===== config.mk =====
export PLATFORM = ihp-sg13g2
export DESIGN_NAME = sixteenbit_dmem_resp
export DESIGN_NICKNAME = d
export VERILOG_FILES = /design/src/rtl/sixteenbit_pkg.sv /design/src/rtl/sixteenbit_agu.sv /design/src/rtl/sixteenbit_dmem_resp.sv
export SDC_FILE = /design/constraint.sdc
export NUM_CORES = 2
export LEC_CHECK = 0
export ABC_CLOCK_PERIOD_IN_PS = 1670
export BUFFER_PORTS_ARGS = -buffer_cell sg13g2_buf_4
export CAP_MARGIN = 15
export CORE_MARGIN = 20
export CORE_UTILIZATION = 45
export DETAILED_ROUTE_END_ITERATION = 10
export GPL_ROUTABILITY_DRIVEN = 0
export PLACE_DENSITY = 0.77
export SETUP_SLACK_MARGIN = 0.5
export SLEW_MARGIN = 25
export SYNTH_ARGS = -nofsm -noshare
export SYNTH_HDL_FRONTEND = slang
export SYNTH_SLANG_ARGS = --single-unit

===== constraint.sdc =====
create_clock -name clk -period 1.67 [get_ports clk]
set_input_delay 0.0835 -clock clk [delete_from_list [all_inputs] [get_ports clk]]
set_output_delay 0.0835 -clock clk [all_outputs]
set_load 0.02 [all_outputs]

===== src/rtl/sixteenbit_pkg.sv =====
// Shared types and constants for the 16-bit data memory response block.
// Holds the controller state encoding and the default memory depth.
package sixteenbit_pkg;

  typedef enum logic [1:0] {
    IDLE   = 2'd0,
    ACCESS = 2'd1,
    RESP   = 2'd2
  } dmem_state_t;

  localparam int DMEM_DEPTH_DEFAULT = 256;

endpackage


===== src/rtl/sixteenbit_agu.sv =====
// Address generator: ea = base + sign-extended offset (mod 2^16), plus range check.
// Purely combinational, zero latency, no backpressure.
module sixteenbit_agu
  import sixteenbit_pkg::*;
#(
  parameter int DEPTH = DMEM_DEPTH_DEFAULT
) (
  input  logic [15:0] base,
  input  logic [7:0]  offset,
  output logic [15:0] ea,
  output logic        in_range
);

  localparam logic [16:0] LIMIT = 17'(DEPTH);

  // 16-bit sum drops the carry, giving the required wrap-around
  assign ea       = base + {{8{offset[7]}}, offset};
  assign in_range = ({1'b0, ea} < LIMIT);

endmodule


===== src/rtl/sixteenbit_dmem_resp.sv =====
// Single-outstanding data memory: one request in IDLE, READ_LAT ACCESS cycles, then RESP.
// Response held in RESP until resp_ready; req_ready is low outside IDLE.
module sixteenbit_dmem_resp
  import sixteenbit_pkg::*;
#(
  parameter int DEPTH    = DMEM_DEPTH_DEFAULT,
  parameter int READ_LAT = 2
) (
  input  logic        clk,
  input  logic        rst,
  input  logic        req_valid,
  output logic        req_ready,
  input  logic        req_we,
  input  logic [15:0] base,
  input  logic [7:0]  offset,
  input  logic [15:0] wdata,
  output logic        resp_valid,
  input  logic        resp_ready,
  output logic [15:0] rdata,
  output logic        resp_err
);

  localparam int         AW   = $clog2(DEPTH);
  localparam logic [2:0] LAST = 3'(READ_LAT - 1);

  dmem_state_t state, state_nxt;
  logic [2:0]  lat_cnt;
  logic        accept;
  logic        last_access;
  logic [15:0] ea;
  logic        in_range;
  logic        cap_we;
  logic        cap_in_range;
  logic [15:0] cap_wdata;
  logic [AW-1:0] cap_addr;
  logic [15:0] mem [DEPTH];
  logic        unused_ea_hi;

  sixteenbit_agu #(.DEPTH(DEPTH)) u_agu (
    .base     (base),
    .offset   (offset),
    .ea       (ea),
    .in_range (in_range)
  );

  // High address bits only matter for the range check inside the AGU
  assign unused_ea_hi = ^ea[15:AW];

  assign accept      = req_valid && req_ready;
  assign last_access = (state == ACCESS) && (lat_cnt == LAST);

  always_ff @(posedge clk or posedge rst) begin
    if (rst) state <= IDLE;
    else     state <= state_nxt;
  end

  always_comb begin
    state_nxt = state;
    case (state)
      IDLE:    if (accept)      state_nxt = ACCESS;
      ACCESS:  if (last_access) state_nxt = RESP;
      RESP:    if (resp_ready)  state_nxt = IDLE;
      default:                  state_nxt = IDLE;
    endcase
  end

  always_comb begin
    req_ready  = (state == IDLE);
    resp_valid = (state == RESP);
  end

  always_ff @(posedge clk or posedge rst) begin
    if (rst) begin
      lat_cnt      <= 3'd0;
      cap_we       <= 1'b0;
      cap_in_range <= 1'b0;
      cap_wdata    <= 16'h0000;
      cap_addr     <= '0;
      rdata        <= 16'h0000;
      resp_err     <= 1'b0;
    end else begin
      if (accept) begin
        cap_we       <= req_we;
        cap_wdata    <= wdata;
        cap_addr     <= ea[AW-1:0];
        cap_in_range <= in_range;
        lat_cnt      <= 3'd0;
      end
      if (state == ACCESS) begin
        lat_cnt <= last_access ? 3'd0 : lat_cnt + 3'd1;
      end
      if (last_access) begin
        rdata    <= (!cap_we && cap_in_range) ? mem[cap_addr] : 16'h0000;
        resp_err <= !cap_in_range;
      end
      if (resp_valid && resp_ready) begin
        rdata    <= 16'h0000;
        resp_err <= 1'b0;
      end
    end
  end

  // Write only on the final ACCESS edge; a reset before it leaves state != ACCESS
  always_ff @(posedge clk) begin
    if (last_access && cap_we && cap_in_range) mem[cap_addr] <= cap_wdata;
  end

endmodule


### Word-level counts from Yosys, hierarchy flattened

Memories as Yosys holds them, arrays and structs flattened.
Cells that the tools add are included.

* register bits: 48
* memory bits (writable): 4096
* input bits: 45
* output and inout port bits: 19
* logic and storage cells: 44
* memories: 1

* add/sub/neg operators: 2
* $lt $le $gt $ge: 1
* eq/ne operators: 6
* mux-type cells: 14
* reduce and logical (&&, ||, !) cells: 12

Memory list
* mem: words 256, bits a word 16, rd ports 1, clocked after Yosys merged registers in 0, write ports 1, RTL line sixteenbit_dmem_resp.sv:36 `logic [15:0] mem [DEPTH];`

Operator list (count)
* $mux 16: 3
* $add 16x16->16: 1
* $lt 16x9->1 const B: 1
* $mux 3: 3
* $logic_and 1x1->1: 6
* $mux 2: 3
* $pmux 2 s3: 1
* $mux 1: 4
* $ne 2x1->1 const B: 2
* $reduce_bool 2->1: 2
* $add 3x1->3 const B: 1
* $eq 3x1->1 const B: 1
* $reduce_and 3->1: 1
* $eq 2x1->1 const B: 1
* $eq 2x2->1 const B: 1
* $logic_not 1->1: 2
* $logic_not 2->1: 1
* $ne 2x2->1 const B: 1

### Logic depth before layout (Yosys ltp)

* depth after elaboration: 6
* gate-level depth with buffers: 14
* depth with buffers taken out: 9

### Hierarchy

From an unflattened synthesis, not the netlist that was laid out.

* cells, all modules: 12548
* area, all modules: 359610.6 µm²

By module, submodules not included
* sixteenbit_dmem_resp: times used 1, cells an instance 12423, area each 358309.8 µm²
* sixteenbit_agu: times used 1, cells an instance 125, area each 1300.8 µm²

### Least setup slack after synthesis

Ideal clock, no wire load.

* path kind: register to register
* start: register cap_addr[0]
* end: register rdata[10]
* data arrival time: 1543 ps
* required time: 1551 ps
* setup slack: 8 ps
* cell stages (with the launch flop): 10
* clock period less this slack: 1662 ps
* cells stage by stage: dfrbpq_1 > buf_8 > buf_4 > buf_4 > buf_2 > mux4_1 > mux4_1 > a221oi_1 > a21oi_1 > a21o_1

* cells in the longest elaborated chain, start to end: 4

Ends and longest elaborated chain
* start, declared: RTL line sixteenbit_dmem_resp.sv:35 `logic [AW-1:0] cap_addr;`
* start signal, assigned: RTL line sixteenbit_dmem_resp.sv:85 `cap_addr <= ea[AW-1:0];`
* $mem_v2 256x16
* $mux 16: RTL line sixteenbit_dmem_resp.sv:93 `rdata <= (!cap_we && cap_in_range) ? mem[cap_addr] : 16'h0000;`
* $mux 16: RTL line sixteenbit_dmem_resp.sv:92 `if (last_access) begin`
* $mux 16: RTL line sixteenbit_dmem_resp.sv:96 `if (resp_valid && resp_ready) begin`
* end signal, assigned: RTL line sixteenbit_dmem_resp.sv:93
* end, declared: RTL line sixteenbit_dmem_resp.sv:19 `output logic [15:0] rdata,`

Every way passes these cells. The select of a mux whose other input is x is not followed.
A chain may end at the register's enable or synchronous reset.

### Final worst setup path

* start: register cap_addr[0]
* end: register rdata[12]

Same word-level chain as after synthesis.

==> impl_metrics.json <==
{
  "status": "complete, but fails checks",
  "violations": "fanout limit, setup timing",
  "rows": 233,
  "critPathArrivalTime_ns": 2.80,
  "relSlewSlack_pct": 74.06,
  "tightest_slew_ns": 0.6505,
  "port_buffers": 63,
  "powerDensity_nw_per_um2": 681.7,
  "ff_latch_area_um2": 203000,
  "layout_common_cells": "dfrbpq_1, mux2_1, tiehi",
  "root_buffer": "buf_16",
  "ys_types": 39,
  "rsz0062_at_grt": "yes",
  "min_period_ns": 2.339,
  "grt_pass1_vias": 122593,
  "dp_hpwl_mm": 571.8,
  "peakVddDrop_mv": 25.90,
  "cpMostUsedCell": "buf_8",
  "antenna_found_initial": 20,
  "fin_crit_sh_pct": 140.1,
  "num_io_pins": 64,
  "num-nets-final": 18211,
  "yosys_warnings": 1,
  "path_max_fanout": 7,
  "dieArea_um2": 854800,
  "synth_seq_cells": 4144,
  "htreeDepth": 7,
  "initial_core_util_pct": 45.22,
  "drive_gt1_share_pct": 16.51,
  "slew_violations": 0,
  "drt-total-wl_mm": 757.9,
  "grt_pass1_wl_mm": 1075,
  "drt_first_pass_iters": 5,
  "clk_path_buf_depth": 5,
  "grt-ovfl-total": 0,
  "p_leak_uw": 24.83,
  "die_w_um": 924.6,
  "syn_to_final_growth_pct": 27.14,
  "stdcell_count": 18175,
  "post-place-cells": 17230,
  "drc": 0,
  "hold_class": "input port to flop",
  "die_h_um": 924.6,
  "core_um2": 778700,
  "setup_viol": 3890,
  "routedWlPerCell_um": 41.70,
  "nWellTaps": 0,
  "synth_area_um2": 352100,
  "crit_type": "flop to flop",
  "hold_viol": 0,
  "fin_skew_ns": 0.03960,
  "critPathRequiredTime_ns": 2.13,
  "power_uw": 305200,
  "track_usage_pct": 11.09,
  "cts_tree": "done",
  "insertion_delay_ns": 0.58,
  "maxCapViolations": 0,
  "numCtsBuffers": 715,
  "max_freq_ghz": 0.4275,
  "vias": 113646,
  "max_stage_delay_ns": 0.29,
  "slowest_stage": "mux4_1",
  "postSynthCellCount": 11685,
  "multi_input_area_um2": 130600,
  "grt_max_degree": 17,
  "worstSetupEndpointType": "flop",
  "ant_nets": 0,
  "path_cells": "buf_16 -> buf_16 -> buf_1 -> buf_8 -> buf_8 -> buf_2 -> mux4_1 -> mux4_1 -> buf_8 -> a22oi_1 -> nand3_1 -> nor3_2 -> o21ai_1",
  "path_clk_slew_ns": 0.02,
  "fin_ws_ns": -0.6694,
  "synthFlopType": "dfrbpq_1",
  "clock-sinks": 4144,
  "yosysSeqAreaShare_pct": 57.66,
  "drv_fanout": 5,
  "setup.worst_path.start_class": "flop",
  "first_iter_violations": 6087,
  "synth.avg_cell_area_um2": 30.13,
  "viasPerCell": 6.253,
  "layout_commonest_cell": "dfrbpq_1",
  "fillers": 35302
}
## worst paths after layout
path | endpoint | depth (start not counted) | start | slack (ns)
max | rdata[12] | 13 | cap_addr[0] | -0.67
min | cap_addr[3] | 5 | req_valid | 0.28
max reg2reg | rdata[12] | 13 | cap_addr[0] | -0.67
min reg2reg | mem[133][14] | 1 | mem[133][14] | 0.31
max in group asynchronous | rdata[8] | 4 | rst | 1.10
min in group asynchronous | cap_addr[7] | 3 | rst | 0.38
## metal layers
metal | GRT usage, % | vias to the layer above | wire length [µm]
Metal2 | 25.83 | 54224 | 386400
Metal3 | 18.37 | 2252 | 341300
Metal4 | 0.6253 | 120 | 25550
Metal1 | - | 57050 | -
Metal5 | 0.2088 | - | 4643
## sequential cells by signal, indices dropped and copies added (netlist names)
signal        count
cap_in_range      1
lat_cnt           3
mem            4096
cap_we            1
cap_addr          8
resp_err          1
rdata            16
cap_wdata        16
state             2
## through the flow
| step | hold slack [ns] | utilization (%) | instance area, µm² | setup WS, ns | TNS [ns] |
|---|---|---|---|---|---|
| floorplan | 0.2148 | - | 390400 | 0.08697 | 0 |
| global placement | 0.2477 | 52.47 | 408600 | -1.086 | -1190.10 |
| detailed placement | 0.2627 | 52.47 | 408600 | -1.005 | -1275.43 |
| CTS | 0.002324 | 57.26 | 445900 | -0.6566 | -649.98 |
| global route | 0.07401 | 57.48 | 447600 | -0.7087 | -1012.00 |
| finish | 0.2801 | 57.49 | 447600 | -0.6694 | -498.95 |
## where the power goes
group / internal, µW / switching (µW)
clock network: 62800 / 31200
registers: 135000 / 558
logic: 43900 / 31700
total: 242000 / 63400
## synthesized netlist by cell type (all sizes together) (8+ instances only)
master	instances	share of area, %
buf	1442	5.5
a22oi	110	0.34
nand2b	9	0.023
mux2	4123	21
nor2	292	0.60
a21oi	27	0.070
nor2b	26	0.069
nand4	31	0.096
nor3	13	0.033
or2	8	0.022
nand3	20	0.052
o21ai	31	0.080
xnor2	15	0.062
mux4	1282	14
inv	11	0.018
nand2	67	0.15
dfrbpq	4144	58
## worst max-delay path, delay by kind of cell, from the launching register on
kind                   cells  cell delay (ns)
and+or+nand+nor            2             0.35
DFF                        1             0.22
buffers and inverters      7             0.81
AOI/OAI and AO/OA          2             0.32
muxes                      2             0.52
## logic make-up (layout without fill, tap and decap cells)
logic type      count (synthesis)  after routing  synth area share, %
other cells                     1           4101             0.002061
compound gates                175            175               0.5157
flops                        4144           4144                57.66
buf+inv                      1453           3843                5.498
mux                          5405           5405                35.12
simple gates                  489            489                1.130
xor+xnor                       18             18              0.07421
## final cells by class
| type | instances | area share, % |
|---|---|---|
| Antenna cell | 5 | 0.006080 |
| Clock buffer | 721 | 7.306 |
| Inverter | 11 | 0.01378 |
| Multi-Input combinational cell | 6087 | 29.18 |
| Sequential cell | 4144 | 45.35 |
| Tie cell | 4096 | 6.641 |
| Timing Repair Buffer | 3111 | 11.50 |
## timing repair
item,4_1_cts,5_1_grt
hold buffers,85,0
pin swaps,80,63
setup buffers,77,57
setup endpoints to repair,4147,4153
hold endpoints to repair,48,0
gates resized for setup,260,148
(Power assumes the default switching activity.)
